**src/rtl/fifo_pkg.sv**
```systemverilog
// Shared definitions for the word packer: default geometry and packer FSM state codes.
package fifo_pkg;

  localparam int DEF_DW    = 8;
  localparam int DEF_LANES = 4;

  typedef logic [1:0] state_t;

  localparam state_t FILL       = 2'd0;
  localparam state_t FLUSH_WAIT = 2'd1;
  localparam state_t FLUSH_EMIT = 2'd2;

endpackage

```
**src/rtl/fifo_word_packer_if.sv**
```systemverilog
// Bundle between the upstream FIFO, the packer and the downstream consumer.
interface fifo_word_packer_if
  import fifo_pkg::*;
#(
  parameter int DW    = DEF_DW,
  parameter int LANES = DEF_LANES
) ();

  logic                  rst_n;
  logic                  empty;
  logic [DW-1:0]         dataout;
  logic                  r_en;
  logic                  flush;
  logic [DW*LANES-1:0]   m_data;
  logic [LANES-1:0]      m_keep;
  logic                  m_valid;
  logic                  m_ready;

  modport master (
    input  empty, dataout, flush, m_ready,
    output r_en, m_data, m_keep, m_valid
  );

  modport slave (
    output rst_n, empty, dataout, flush, m_ready,
    input  r_en, m_data, m_keep, m_valid
  );

endinterface

```
**src/rtl/fifo_word_packer_pack_out_reg.sv**
```systemverilog
// Output holding register: captures a packed word on load and holds it until accepted.
module pack_out_reg #(
  parameter int DW    = 8,
  parameter int LANES = 4
) (
  input  logic                clk,
  input  logic                rst_n,
  input  logic                load_i,
  input  logic [DW*LANES-1:0] data_i,
  input  logic [LANES-1:0]    keep_i,
  input  logic                ready_i,
  output logic [DW*LANES-1:0] data_o,
  output logic [LANES-1:0]    keep_o,
  output logic                valid_o,
  output logic                free_o
);

  logic [DW*LANES-1:0] data_q, data_d;
  logic [LANES-1:0]    keep_q, keep_d;
  logic                valid_q, valid_d;

  always_comb begin
    data_d  = data_q;
    keep_d  = keep_q;
    valid_d = valid_q;
    if (load_i) begin
      data_d  = data_i;
      keep_d  = keep_i;
      valid_d = 1'b1;
    end else if (ready_i) begin
      valid_d = 1'b0;
    end
  end

  always_ff @(posedge clk or negedge rst_n) begin
    if (!rst_n) begin
      data_q  <= '0;
      keep_q  <= '0;
      valid_q <= 1'b0;
    end else begin
      data_q  <= data_d;
      keep_q  <= keep_d;
      valid_q <= valid_d;
    end
  end

  assign data_o  = data_q;
  assign keep_o  = keep_q;
  assign valid_o = valid_q;
  assign free_o  = !valid_q || ready_i;

endmodule

```
**src/rtl/fifo_word_packer.sv**
```systemverilog
// Packs LANES consecutive FIFO entries into one output word; flush emits a partial word.
module fifo_word_packer
  import fifo_pkg::*;
#(
  parameter int DW    = DEF_DW,
  parameter int LANES = DEF_LANES
) (
  input  logic               clk,
  input  logic               rst_n,
  fifo_word_packer_if.master bus,
  output logic [15:0]        words_out
);

  localparam int FW = $clog2(LANES + 1);
  localparam logic [FW:0]   LANES_O = (FW+1)'(LANES);
  localparam logic [FW-1:0] LANES_F = FW'(LANES);

  state_t              state_q, state_d;
  logic [FW-1:0]       fill_q, fill_d;
  logic                pend_q;
  logic                run_q;
  logic [DW*LANES-1:0] acc_q, acc_d;
  logic [15:0]         wcount_q, wcount_d;

  logic                slotFree, moveNow, flushMove, load, rdEn;
  logic [FW:0]         occ, occEff;
  logic [FW-1:0]       lane;
  logic [LANES-1:0]    keepMask;

  // A read at occupancy LANES is allowed only when the slot is free now, which
  // guarantees the full accumulator can move out on the very cycle the byte lands.
  always_comb begin
    occ       = {1'b0, fill_q} + {{FW{1'b0}}, pend_q};
    moveNow   = (state_q == FILL) && (fill_q == LANES_F) && slotFree;
    flushMove = (state_q == FLUSH_EMIT) && (fill_q != '0) && slotFree;
    load      = moveNow || flushMove;
    occEff    = moveNow ? (occ - LANES_O) : occ;
    rdEn      = run_q && !bus.empty && !bus.flush && (state_q == FILL) &&
                ((occEff < LANES_O) || ((occEff == LANES_O) && slotFree));
    for (int i = 0; i < LANES; i++) keepMask[i] = (i < int'(fill_q));
  end

  always_comb begin
    acc_d  = load ? '0 : acc_q;
    lane   = load ? '0 : fill_q;
    fill_d = (load ? '0 : fill_q) + FW'(pend_q);
    if (pend_q) acc_d[int'(lane)*DW +: DW] = bus.dataout;
    wcount_d = wcount_q + 16'(bus.m_valid && bus.m_ready);
    state_d  = state_q;
    case (state_q)
      FILL:       if (bus.flush) state_d = FLUSH_WAIT;
      FLUSH_WAIT: if (!pend_q) state_d = FLUSH_EMIT;
      FLUSH_EMIT: if ((fill_q == '0) || slotFree) state_d = FILL;
      default:    state_d = FILL;
    endcase
  end

  always_ff @(posedge clk or negedge rst_n) begin
    if (!rst_n) begin
      state_q  <= FILL;
      fill_q   <= '0;
      pend_q   <= 1'b0;
      run_q    <= 1'b0;
      acc_q    <= '0;
      wcount_q <= '0;
    end else begin
      state_q  <= state_d;
      fill_q   <= fill_d;
      pend_q   <= rdEn;
      run_q    <= 1'b1;
      acc_q    <= acc_d;
      wcount_q <= wcount_d;
    end
  end

  pack_out_reg #(.DW(DW), .LANES(LANES)) u_out (
    .clk     (clk),
    .rst_n   (rst_n),
    .load_i  (load),
    .data_i  (acc_q),
    .keep_i  (keepMask),
    .ready_i (bus.m_ready),
    .data_o  (bus.m_data),
    .keep_o  (bus.m_keep),
    .valid_o (bus.m_valid),
    .free_o  (slotFree)
  );

  assign bus.r_en  = rdEn;
  assign words_out = wcount_q;

endmodule

```
**src/flat_wrapper.sv**
```systemverilog
// flat-port wrapper written by rule: the top's interface ports become plain ports
module fifo_word_packer_flat import fifo_pkg::*;
#(
  parameter int DW    = DEF_DW,
  parameter int LANES = DEF_LANES
)
  (clk, rst_n, words_out, bus_empty, bus_dataout, bus_flush, bus_m_ready, bus_r_en, bus_m_data, bus_m_keep, bus_m_valid);
  fifo_word_packer_if #(.DW(DW), .LANES(LANES)) bus_i ();
  input  logic clk;
  input  logic rst_n;
  output logic [15:0] words_out;
  input wire logic [$bits(bus_i.empty)-1:0] bus_empty;
  input wire logic [$bits(bus_i.dataout)-1:0] bus_dataout;
  input wire logic [$bits(bus_i.flush)-1:0] bus_flush;
  input wire logic [$bits(bus_i.m_ready)-1:0] bus_m_ready;
  output wire logic [$bits(bus_i.r_en)-1:0] bus_r_en;
  output wire logic [$bits(bus_i.m_data)-1:0] bus_m_data;
  output wire logic [$bits(bus_i.m_keep)-1:0] bus_m_keep;
  output wire logic [$bits(bus_i.m_valid)-1:0] bus_m_valid;
  assign bus_i.empty = bus_empty;
  assign bus_i.dataout = bus_dataout;
  assign bus_i.flush = bus_flush;
  assign bus_i.m_ready = bus_m_ready;
  assign bus_r_en = bus_i.r_en;
  assign bus_m_data = bus_i.m_data;
  assign bus_m_keep = bus_i.m_keep;
  assign bus_m_valid = bus_i.m_valid;
  fifo_word_packer #(.DW(DW), .LANES(LANES)) u_core (.clk(clk), .rst_n(rst_n), .bus(bus_i), .words_out(words_out));
endmodule
```
**config.mk**
```make
export PLATFORM = asap7
export DESIGN_NAME = fifo_word_packer_flat
export DESIGN_NICKNAME = d
export VERILOG_FILES = /design/src/rtl/fifo_pkg.sv /design/src/rtl/fifo_word_packer_if.sv /design/src/rtl/fifo_word_packer_pack_out_reg.sv /design/src/rtl/fifo_word_packer.sv /design/src/flat_wrapper.sv
export SDC_FILE = /design/constraint.sdc
export NUM_CORES = 1
export LEC_CHECK = 0
export ABC_AREA = 1
export BUFFER_PORTS_ARGS = -buffer_cell BUFx2_ASAP7_75t_R
export CAP_MARGIN = 10
export CORE_MARGIN = 1.2
export CORE_UTILIZATION = 50
export CORNER = BC
export DETAILED_ROUTE_END_ITERATION = 7
export PLACE_DENSITY = 0.74
export REMOVE_ABC_BUFFERS = 1
export SLEW_MARGIN = 20
export SYNTH_ARGS = -nofsm -noshare
export SYNTH_HDL_FRONTEND = slang
export SYNTH_SLANG_ARGS = --single-unit
```
**constraint.sdc**
```tcl
# times in ps, capacitances in fF
create_clock -name clk -period 670 [get_ports clk]
set_input_delay 100.5 -clock clk [delete_from_list [all_inputs] [get_ports clk]]
set_output_delay 100.5 -clock clk [all_outputs]
set_load 5 [all_outputs]
```
=== After elaboration in Yosys (flattened, before gate mapping) ===
Cells that the tools add are included.

* Register bits: 92
* Bits of input ports: 13
* Output and inout port bits: 54

* $add $sub $neg: 5
* $lt $le $gt $ge: 5
* Equal/unequal tests: 7
* Shift-type cells: 2
* Multiplexer cells: 11
* Reduce and logical (&&, ||, !) cells: 22

{| class="wikitable"
|+ Operators by type and width
! operator !! number
|-
| $mux W32 || 2
|-
| $neg A6 Y33 || 1
|-
| $shift A8 B33 Y32 const A || 1
|-
| $shiftx A8 B33 Y32 || 1
|-
| $bwmux W32 || 1
|-
| $add A16 B1 Y16 || 1
|-
| $logic_and A1 B1 Y1 || 10
|-
| $lt A1 B3 Y1 const A || 2
|-
| $lt A2 B3 Y1 const A || 2
|-
| $mux W2 || 3
|-
| $ne A2 B2 Y1 const B || 3
|-
| $pmux W2 S3 || 1
|-
| $add A3 B1 Y4 || 1
|-
| $eq A4 B3 Y1 const B || 1
|-
| $logic_or A1 B1 Y1 || 4
|-
| $lt A4 B3 Y1 const B || 1
|-
| $mux W4 || 1
|-
| $sub A4 B3 Y4 const B || 1
|-
| $add A3 B1 Y3 || 1
|-
| $eq A3 B3 Y1 const B || 1
|-
| $logic_not A1 Y1 || 3
|-
| $logic_not A3 Y1 || 1
|-
| $mux W3 || 1
|-
| $reduce_and A3 Y1 || 1
|-
| other kinds (6) || 7
|}

=== Depth between registers and ports, before layout ===
Gate-level depths: netlist (run 1).

* Depth after elaboration: 9
* Depth in mapped cells: 11
* Mapped depth without buffers: 10

=== By module ===
Synthesis (run 1) repeated with hierarchy kept, for this count alone.

* Cell total of the unflattened synthesis: 453
* Area total of the unflattened synthesis: 67.491 sq um

{| class="wikitable"
|+ By module, submodules not included
! module !! times used !! cells an instance !! area each (sq um) !! seq. area each (sq um)
|-
| fifo_word_packer || 1 || 295 || 42.544 || 20.849
|-
| pack_out_reg || 1 || 158 || 24.946 || 14.026
|}

=== Worst setup path before layout (run 1) ===
OpenSTA, ideal clock, no wires.

* Kind: input port to flip-flop
* Start: in bus_m_ready
* End: reg u_core.acc_q[0]
* Library setup time: 15.3 ps
* Arrival: 262.0 ps
* Slack: 392.7 ps
* Cell stages on the path: 9
* Path through: NOR2x1 OR4x1 OAI21x1 NOR2x2 NOR2x1 INVx3 OR2x2 BUFx6f OAI21x1

* Longest elaborated chain between the ends: 8
* Elaborated cells on any way between the ends: 11

{| class="wikitable"
|+ RTL lines
! what !! line !! source
|-
| start: declaration || flat_wrapper.sv:15 || <nowiki>input wire logic [$bits(bus_i.m_ready)-1:0] bus_m_ready;</nowiki>
|-
| $logic_or A1 B1 Y1 * || fifo_word_packer_pack_out_reg.sv:50 || <nowiki>assign free_o = !valid_q || ready_i;</nowiki>
|-
| $logic_and A1 B1 Y1, on equally long branches || fifo_word_packer.sv:34, fifo_word_packer.sv:35 ||
|-
| $logic_or A1 B1 Y1 * || fifo_word_packer.sv:36 || <nowiki>load = moveNow || flushMove;</nowiki>
|-
| $mux W3 || fifo_word_packer.sv:45 || <nowiki>lane = load ? '0 : fill_q;</nowiki>
|-
| $neg A6 Y33 || fifo_word_packer.sv:47 || <nowiki>if (pend_q) acc_d[int'(lane)*DW +: DW] = bus.dataout;</nowiki>
|-
| $shiftx A8 B33 Y32 or $shift A8 B33 Y32 (tied branches) || fifo_word_packer.sv:47 ||
|-
| $bwmux W32 || fifo_word_packer.sv:47 ||
|-
| $mux W32 * || fifo_word_packer.sv:47 ||
|-
| named net u_core.acc_d[0] || fifo_word_packer.sv:22 || <nowiki>logic [DW*LANES-1:0] acc_q, acc_d;</nowiki>
|-
| end signal: assignment || fifo_word_packer.sv:64 || <nowiki>acc_q <= '0;</nowiki>
|-
| end signal: assignment || fifo_word_packer.sv:71 || <nowiki>acc_q <= acc_d;</nowiki>
|-
| end: declaration || fifo_word_packer.sv:22 ||
|}

The timed path passes the listed nets; every way through them passes the cells marked *.
A chain may end at the register's enable or synchronous reset.

=== Final worst setup path (run 1) ===
* Start: reg u_core.fill_q[2]
* End: reg u_core.acc_q[1]

* Longest elaborated chain between the ends: 9
* Elaborated cells on any way between the ends: 14

{| class="wikitable"
|+ RTL lines
! what !! line !! source
|-
| start: declaration || fifo_word_packer.sv:19 || <nowiki>logic [FW-1:0] fill_q, fill_d;</nowiki>
|-
| start signal: assignment || fifo_word_packer.sv:68 || <nowiki>fill_q <= fill_d;</nowiki>
|-
| $eq A3 B3 Y1 or $reduce_bool A3 Y1 (tied branches) || fifo_word_packer.sv:34, fifo_word_packer.sv:35 ||
|-
| $logic_and A1 B1 Y1, on equally long branches (2 in a row) || fifo_word_packer.sv:34, fifo_word_packer.sv:35 ||
|-
| $logic_or A1 B1 Y1 || fifo_word_packer.sv:36 ||
|-
| $mux W3 || fifo_word_packer.sv:45 ||
|-
| $neg A6 Y33 || fifo_word_packer.sv:47 ||
|-
| $shiftx A8 B33 Y32 or $shift A8 B33 Y32 (tied branches) || fifo_word_packer.sv:47 ||
|-
| $bwmux W32 || fifo_word_packer.sv:47 ||
|-
| $mux W32 * || fifo_word_packer.sv:47 ||
|-
| named net u_core.acc_d[1] || fifo_word_packer.sv:22 ||
|}

Marked as above.

==> key figures, run 1 <==
Timing
  • Max_slew headroom: 0.389
  • RSZ-0062 raised after global routing: no
  • Total negative slack: 0 ps
  • Final critical-path required period: 420 ps
  • Setup violators final: 0
  • Fin crit share: 0.627
  • Final Hold Viols: 0
  • Worst-Margin Slew: a little under 200 ps
  • Hold slack: ~38 ps
  • Fin Clk Skew: 3.64 ps
  • Fmax: 2380 MHz
  • Final Max Tran Viols: 0

Logic synthesis
  • Top cell type's share of synthesized area: 0.563
  • Seq/Total Area, Yosys: 0.563
  • Distinct cell type count after synthesis: 27
  • Yosys warns: 1
  • Cells after Synth: around 400
  • Combinational family with the most area after synthesis: simple AND/OR/NAND/NOR gates
  • Adder-Cell Fraction of Synth Area: 0
  • Average footprint of a synthesized cell: 0.155 um^2
  • Post-Syn Area: slightly above 60 um^2
  • Synth Register Bits: 92
  • XOR/XNOR share of the synthesized area: 0.0311
  • Complex-gate fraction of the synthesized area: 0.163
  • Area leader, netlist: DFFASRHQNx1
  • Synth area leaders: DFFASRHQNx1, NOR2x1, OAI21x1, INVx1, AO21x1
  • Simple-Gate Fraction of Synth Area: 0.170

Finish
  • Share of layout cells above drive strength 1: 0.201
  • Area of the multi-input gates: 22.5 um^2
  • Non-Filler Instances: 643
  • Antenna diodes: 0
  • Layout net count: 571
  • Layout Utilization: 0.619
  • Sequential Area: ~35 um^2
  • Area grow syn2layout: 19.6%
  • Fill cell count: 633

Clock tree
  • CTS root buffer: BUFx4
  • CTS max path bufs: 2
  • Clk slew on worst S/H paths: 20 ps
  • CTS Buf Count: 9
  • Hold Buf Count CTS: 0
  • CTS tree: built
  • PostCTS Resize Cnt: 0
  • CTS sink count: slightly above 90
  • Setup Fix Bufs, Post-CTS: 0
  • Clock H-tree levels: 3
  • Worst-Skew Late Latency: between 40 and 50 ps

Global route
  • Global routing's busiest layer: M2
  • GR Util M3: 0.143
  • Number of global-route vias before repair: 3,684
  • Pin count of the biggest net entering global routing: 54
  • First-pass GRT wire length: around 1.7 mm
  • GRT Util Overall: 0.0728
  • M2 Resource Use GR: 0.168
  • Grt total ovfl: 0
  • M4 Track Usage GR: 0.0192

Route
  • Final WL: between 1 and 1.5 mm
  • DRC viols: 0
  • Mean number of vias per cell: 5.91
  • Drt wl/cell: 1.61 um
  • DRT Pass-1 Iters: 2
  • Antenna viol nets, final: 0
  • Iter 0 DRT Violations: 96
  • Via count: 3,801

Critical path
  • CP max FO: 33
  • Crit start category: register
  • CP Class: reg -> reg
  • Critical path endpoint category: register
  • Arrival time worst endpoint: 454 ps
  • R2r startpoint: u_core.fill_q[2]$_DFF_PN0_
  • Reg2reg end: u_core.acc_q[1]$_DFF_PN0_
  • Crit path required time: 703 ps
  • R2R Setup Slk: about 250 ps
  • Critical Path End: u_core.acc_q[1]$_DFF_PN0_
  • Length in cells of the worst reg-to-reg path: 8
  • CP startpoint: u_core.fill_q[2]$_DFF_PN0_

Floorplanning
  • Die area: 183 um^2
  • Core area: 120 um^2
  • Chip Height: 13.5 um
  • Initial Utilization: 0.518
  • Chip width: 13.5 um
  • Num rows: 40
  • I/O pin count: 67

Power and ir drop
  • PwrDens: 11,500 nW/um^2
  • P_leak: 31.2 nW
  • Worst vdd ir: 4.43 mV
  • Power after layout: 855 uW

Place
  • Cell count after placement: 627
  • Final GP Congestion: 0.566
  • Port bufs: 66
  • Hpwl dp: around 800 um

Run
  • Max Cap Viol: 0

Hold path
  • Tightest Hold Check Type: reg -> reg

Outcome
  • Outcome: finished clean
[report_power, final]
group | leakage (nW) | total (mW) | internal, mW | switching [mW]
sequential | 9.80 | 0.349 | 0.290 | 0.0591
clock | 1.38 | 0.126 | 0.0583 | 0.0675
combinational | 20.0 | 0.380 | 0.140 | 0.240
total | 31.2 | 0.855 | 0.488 | 0.366
[critical path: stages, from the launching register on]
cell	delay, ps
DFFASRHQNx1	58
INVx1	23
NOR2x1	13
OR3x1	28
OAI21x1	80
INVx2	84
AO21x1	55
OR2x2	40
OAI21x1	13
[cell usage after synthesis (all sizes together)]
cell        n
DFFASRHQN  92
INV        79
NOR2       68
AO21       38
OAI21      29
NAND2      21
OAI22      16
BUF        12
XOR2       12
AND2        4
NOR3        4
OR4         4
AND3        3
AOI21       3
NAND3       3
OA21        3
OR2         3
AO32        2
OA22        1
OR3         1
TIEHI       1
[placed cells by master (no fill, tap or decap), drive strengths merged, types with 3 or more instances in the layout]
cell,synthesis,layout
AND2,4,4
AND3,3,3
AO21,38,38
AOI21,3,3
BUF,12,81
DFFASRHQN,92,92
INV,79,82
NAND2,21,21
NAND3,3,3
NOR2,68,68
NOR3,4,4
OA21,3,3
OAI21,29,29
OAI22,16,16
OR2,3,3
OR4,4,4
TIEHI,1,93
XOR2,12,12
[metrics by stage]
step | worst slack, ps | cell area [um^2]
4_1_cts | 255 | 74.0
5_1_grt | 235 | 74.0
6_report | 250 | 74.0
3_5_place_dp | 243 | 72.3
2_1_floorplan | 237 | 65.0
3_3_place_gp | 247 | 72.3
[layout make-up]
type	instances	share of cell area
Inverter	79	0.0473
Tie cell	93	0.0550
Clock buffer	13	0.0207
Multi-Input combinational cell	215	0.304
Tap cell	80	0.0315
Sequential cell	92	0.471
Timing Repair Buffer	68	0.0674
Clock inverter	3	0.00295
[registers in the layout (all words and copies together), names as in the netlist]
register / cells
u_core.fill_q: 3
u_core.pend_q: 1
u_core.u_out.keep_o: 4
u_core.u_out.data_o: 32
u_core.run_q: 1
u_core.words_out: 16
u_core.u_out.valid_o: 1
u_core.acc_q: 32
u_core.state_q: 2
[worst min-delay path by stage]
stage                                  startpoint                            endpoint  slack (ps)  depth (start not counted)
4_1_cts        u_core.u_out.keep_o[0]$_DFFE_PN0P_  u_core.u_out.keep_o[0]$_DFFE_PN0P_          38                          1
5_1_grt        u_core.u_out.keep_o[0]$_DFFE_PN0P_  u_core.u_out.keep_o[0]$_DFFE_PN0P_          39                          1
2_1_floorplan  u_core.u_out.keep_o[0]$_DFFE_PN0P_  u_core.u_out.keep_o[0]$_DFFE_PN0P_          36                          1
6_report       u_core.u_out.keep_o[0]$_DFFE_PN0P_  u_core.u_out.keep_o[0]$_DFFE_PN0P_          38                          1
3_3_place_gp   u_core.u_out.keep_o[0]$_DFFE_PN0P_  u_core.u_out.keep_o[0]$_DFFE_PN0P_          38                          1
3_5_place_dp   u_core.u_out.keep_o[0]$_DFFE_PN0P_  u_core.u_out.keep_o[0]$_DFFE_PN0P_          37                          1
[layer usage]
metal	vias to the layer above	wire length (um)
M7	-	0
M6	0	0
M5	0	44
M4	43	83
M3	199	510
M2	2094	395
M1	1465	-
[cells by family after synthesis]
family | count (synthesis)
AOI/OAI and AO/OA | 92
xor gates and xnor gates | 12
other | 1
DFF | 92
and+or+nand+nor | 111
buffers and inverters | 91
Power figures use the tool's default switching activity.
==> run 2, diff against run 1 <==
PLACE_DENSITY = 0.77   (was 0.74)
clock period = 350 ps   (was 670 ps; I/O delays follow)
==> key figures, run 2 (synthesis gave the netlist of run 1 again) <==
Timing
  • Final Hold Viols: 0
  • Setup violators final: 0
  • Worst-Margin Slew: 181 ps
  • Final Max Tran Viols: 0
  • Final critical-path required period: 289 ps
  • Max_slew headroom: 0.434
  • Final worst slack: 60.6 ps
  • Hold slack: 19.0 ps
  • Fin crit share: 0.827
  • Fmax: 3460 MHz
  • RSZ-0062 raised after global routing: no
  • Fin Clk Skew: about 3.7 ps

Place
  • Port bufs: 66
  • Final GP Congestion: 0.542
  • Placement Setup Slack: 78.1 ps
  • Hpwl dp: 796 um
  • Cell count after placement: 628

Floorplanning
  • Die area: 183 um^2
  • Core area: 120 um^2
  • Num rows: 40
  • Chip Height: 13.5 um
  • I/O pin count: 67
  • Chip width: 13.5 um
  • Initial Utilization: 0.518

Run
  • Max Cap Viol: 0

Finish
  • Antenna diodes: 0
  • Area grow syn2layout: 19.9%
  • Share of layout cells above drive strength 1: 0.202
  • Non-Filler Instances: around 640
  • Commonest cells after routing, fill and taps aside: TIEHIx1, DFFASRHQNx1, INVx1
  • Commonest non-fill, non-tap cell in the layout: TIEHIx1
  • Layout net count: around 570
  • Layout Utilization: 0.621

Clock tree
  • CTS max path bufs: 2
  • CTS root buffer: BUFx4
  • Hold Buf Count CTS: 0
  • PostCTS Resize Cnt: 0
  • Clk slew on worst S/H paths: 20 ps
  • CTS sink count: 92
  • CTS tree: built
  • Setup Fix Bufs, Post-CTS: 0
  • CTS Buf Count: 9
  • Worst-Skew Late Latency: 49 ps
  • Clock H-tree levels: 3

Global route
  • Pin count of the biggest net entering global routing: between 60 and 70
  • Grt total ovfl: 0
  • First-pass GRT wire length: 1.71 mm
  • Number of global-route vias before repair: 3,690
  • GRT Util Overall: 0.0729

Route
  • Drt wl/cell: 1.63 um
  • Final WL: between 1 and 1.5 mm
  • Highest routing layer actually used: M5
  • M3 wire length: approximately 540 um
  • M4 routed WL: 99 um
  • Iter 0 DRT Violations: 89
  • Mean number of vias per cell: 5.98
  • DRC viols: 0
  • DRT Pass-1 Iters: 2
  • Antenna viol nets, final: 0
  • DRT M2 WL: 364 um
  • Via count: 3,848

Power and ir drop
  • Worst vdd ir: 7.53 mV
  • P_leak: 31.5 nW
  • PwrDens: 22,100 nW/um^2

Critical path
  • Crit start category: register
  • Crit path required time: ~390 ps
  • CP max FO: between 60 and 70
  • CP Class: reg -> reg
  • Arrival time worst endpoint: approximately 320 ps
  • Critical path endpoint category: register

Hold path
  • Tightest Hold Check Type: in -> reg

Outcome
  • Outcome: finished clean
[run 2: path summary, 6_finish.rpt]
kind / cells past startpoint / start / end / slack (ps)
max: 8 / u_core.fill_q[2]$_DFF_PN0_ / u_core.u_out.data_o[2]$_DFFE_PN0P_ / 61
min: 3 / bus_empty / u_core.pend_q$_DFF_PN0_ / 19
max reg2reg: 8 / u_core.fill_q[2]$_DFF_PN0_ / u_core.u_out.data_o[2]$_DFFE_PN0P_ / 61
min reg2reg: 1 / u_core.u_out.keep_o[0]$_DFFE_PN0P_ / u_core.u_out.keep_o[0]$_DFFE_PN0P_ / 38
max in group asynchronous: 2 / rst_n / u_core.words_out[14]$_DFF_PN0_ / 231
min in group asynchronous: 1 / rst_n / u_core.u_out.data_o[0]$_DFFE_PN0P_ / 28
[run 2: worst max-delay path, stage by stage (launching register included)]
cell         delay [ps]
DFFASRHQNx1          58
INVx1                22
NOR2x1               12
OR3x1                28
OAI21x1              37
INVx2                13
BUFx6f               27
NOR2x1               19
AO21x1               15
[run 2: cell type report]
cell class,instances,area [um^2]
Sequential cell,92,34.9
Clock inverter,4,0.379
Multi-Input combinational cell,215,22.5
Timing Repair Buffer,69,5.19
Tap cell,80,2.33
Fill cell,595,45.3
Clock buffer,12,1.40
Tie cell,93,4.07
Inverter,79,3.50
[run 2: power breakdown]
part	internal [mW]	switching, mW	total [mW]
combinational	0.270	0.464	0.734
clock	0.105	0.138	0.243
sequential	0.554	0.111	0.665
total	0.929	0.713	1.64
[run 2: layer usage]
| metal | vias to the layer above | global-route usage |
|---|---|---|
| M7 | - | 0 |
| M6 | 0 | 0 |
| M5 | 0 | 0.0326 |
| M4 | 55 | 0.0195 |
| M3 | 203 | 0.148 |
| M2 | 2123 | 0.158 |
| M1 | 1467 | - |
[run 2: stage by stage]
stage	power (mW)	setup TNS (ps)	area, um^2
global route	1.70	0	74.3
finish	1.64	0	74.3
floorplan	1.25	-1198	65.0
global placement	1.40	0	72.5
CTS	1.65	0	74.3
detailed placement	1.41	0	72.5
==> run 3, diff against run 2 <==
ABC_AREA = 0   (was 1)
clock period = 250 ps   (was 350 ps; I/O delays follow)
==> key figures, run 3 <==
Outcome
  • Outcome: finished clean

Finish
  • Finished Cell Area: 75.1 um^2
  • Layout net count: 557
  • Area of the multi-input gates: between 20 and 25 um^2
  • Share of layout cells above drive strength 1: 0.270
  • Commonest non-fill, non-tap cell in the layout: TIEHIx1
  • Sequential Area: 34.9 um^2
  • Layout Utilization: 0.607
  • Antenna diodes: 0
  • Commonest cells after routing, fill and taps aside: TIEHIx1, DFFASRHQNx1, INVx1
  • Fill cell count: approximately 640
  • Area grow syn2layout: 19.0%

Route
  • Highest routing layer actually used: M5
  • Final WL: 1.16 mm
  • Iter 0 DRT Violations: between 90 and 100
  • DRT Pass-1 Iters: 3
  • Mean number of vias per cell: 6.63
  • DRT M2 WL: between 400 and 500 um
  • M4 routed WL: 107 um
  • M3 wire length: between 500 and 600 um
  • Via count: between 4,000 and 5,000
  • Antenna viol nets, final: 0
  • DRC viols: 0
  • Drt wl/cell: 1.84 um

Timing
  • Final worst slack: ~11 ps
  • Final Max Tran Viols: 0
  • Fmax: 4180 MHz
  • Final critical-path required period: 239 ps
  • Hold slack: 5.06 ps
  • Worst-Margin Slew: 87.0 ps
  • Setup violators final: 0
  • Fin crit share: 0.957
  • Fin Clk Skew: around 4.1 ps
  • Max_slew headroom: 0.728
  • RSZ-0062 raised after global routing: no
  • Final Hold Viols: 0

Floorplanning
  • Core area: between 100 and 150 um^2
  • Initial Utilization: 0.510
  • Num rows: 41
  • Chip Height: 13.6 um
  • Die area: 186 um^2
  • I/O pin count: 67
  • Chip width: 13.6 um

Logic synthesis
  • Seq/Total Area, Yosys: 0.552
  • XOR/XNOR share of the synthesized area: 0.0409
  • Cells after Synth: 390
  • Adder-Cell Fraction of Synth Area: 0
  • Synth area leaders: DFFASRHQNx1, AOI221x1, AOI21x1, INVx1, AO21x1
  • Post-synth top flop: DFFASRHQNx1
  • Post-Syn Area: 63.1 um^2
  • Yosys warns: 1
  • Distinct cell type count after synthesis: 30
  • Complex-gate fraction of the synthesized area: 0.216
  • Commonest cells in the netlist: DFFASRHQNx1, INVx1, AO21x1
  • Synth Register Bits: between 90 and 100
  • Top cell type's share of synthesized area: 0.552
  • Area leader, netlist: DFFASRHQNx1
  • Simple-Gate Fraction of Synth Area: 0.109
  • Average footprint of a synthesized cell: 0.162 um^2
  • Combinational family with the most area after synthesis: compound AO/OA/AOI/OAI gates
  • Top-count cell post-synth: DFFASRHQNx1
  • Post-synth ARST share: 1.00

Critical path
  • CP Class: reg -> out
  • Critical path endpoint category: output pin
  • Crit start category: register
  • Crit path required time: around 210 ps
  • CP max FO: 10
  • Arrival time worst endpoint: 202 ps

Power and ir drop
  • P_leak: approximately 32 nW
  • PwrDens: 36,200 nW/um^2
  • Worst vdd ir: 16.3 mV
  • Power after layout: 2.72 mW

Place
  • Final GP Congestion: 0.552
  • Port bufs: 66
  • Hpwl dp: 836 um
  • Placement Setup Slack: 34.7 ps
  • Area post-placement: 73.1 um^2

Clock tree
  • CTS tree: built
  • Clock H-tree levels: 3
  • CTS sink count: a little over 90
  • CTS Buf Count: 9
  • Worst-Skew Late Latency: 50 ps
  • CTS root buffer: BUFx4
  • Clk slew on worst S/H paths: 22 ps
  • CTS max path bufs: 2

Global route
  • Pin count of the biggest net entering global routing: 46
  • Grt total ovfl: 0
  • First-pass GRT wire length: ~1.9 mm
  • Number of global-route vias before repair: between 3,000 and 4,000
  • GRT Util Overall: 0.0807

Run
  • Max Cap Viol: 0

Hold path
  • Tightest Hold Check Type: in -> reg
-- run 3: changes by cell type after synthesis, sizes merged, moves of 12 or more --
cell / before / now
AOI221: 0 / 16
XNOR2: 0 / 16
AND3: 3 / 29
BUF: 12 / 26
AOI21: 3 / 26
OAI21: 29 / 2
OAI22: 16 / 0
NOR2: 68 / 4
XOR2: 12 / 0
-- run 3: power by group --
group          internal (mW)  switching [mW]
combinational          0.583           0.809
sequential             0.826           0.167
clock                  0.130           0.202
-- run 3: cells by family after synthesis --
kind of cell    after synthesis
buf+inv                      94
compound gates              111
flops                        92
xor+xnor                     16
other cells                   1
simple gates                 76
-- run 3: critical path: stages (launching register included) --
cell and delay, ps:
DFFASRHQNx1 66, AND2x2 24, AO21x1 14, AND4x1 25, BUFx2 21
-- run 3: timing repair --
item / CTS / global route
hold buffers: 1 / 0
endpoints found under the setup margin: 1 / 0
gates resized for setup: 1 / 0
endpoints found under the hold margin: 13 / 0
setup buffers: 2 / 0
-- run 3: worst paths after layout --
check / start / to / slack (ps) / depth (start not counted)
max in group asynchronous: rst_n / u_core.pend_q$_DFF_PN0_ / 166 / 3
worst min register to register: u_core.u_out.data_o[31]$_DFFE_PN0P_ / u_core.u_out.data_o[31]$_DFFE_PN0P_ / 39 / 1
worst max-delay path: u_core.fill_q[0]$_DFF_PN0_ / bus_r_en / 11 / 4
min in group asynchronous: rst_n / u_core.acc_q[9]$_DFF_PN0_ / 9 / 2
worst min-delay path: bus_dataout[4] / u_core.acc_q[20]$_DFF_PN0_ / 5 / 2
worst max register to register: u_core.fill_q[1]$_DFF_PN0_ / u_core.u_out.data_o[14]$_DFFE_PN0P_ / 13 / 5
-- run 3: metrics by stage --
| step | TNS (ps) | std cells |
|---|---|---|
| after floorplan | -3877 | 456 |
| after global placement | 0 | 612 |
| after detailed placement | 0 | 612 |
| after CTS | 0 | 631 |
| after global routing | 0 | 631 |
| final | 0 | 631 |
-- run 3: metal layers --
layer  vias up  GRT usage
M1        1526          -
M2        2348      0.173
M3         258      0.168
M4          53     0.0222
M5           0     0.0331
M6           0          0
M7           -          0
-- run 3: layout make-up --
type,count,area share
repair buffers,77,0.0790
clock inverters,6,0.00718
well taps,82,0.0318
multi-input cells,203,0.309
inverters,68,0.0396
clock buffers,10,0.0153
flip-flops and latches,92,0.464
tie cells,93,0.0542
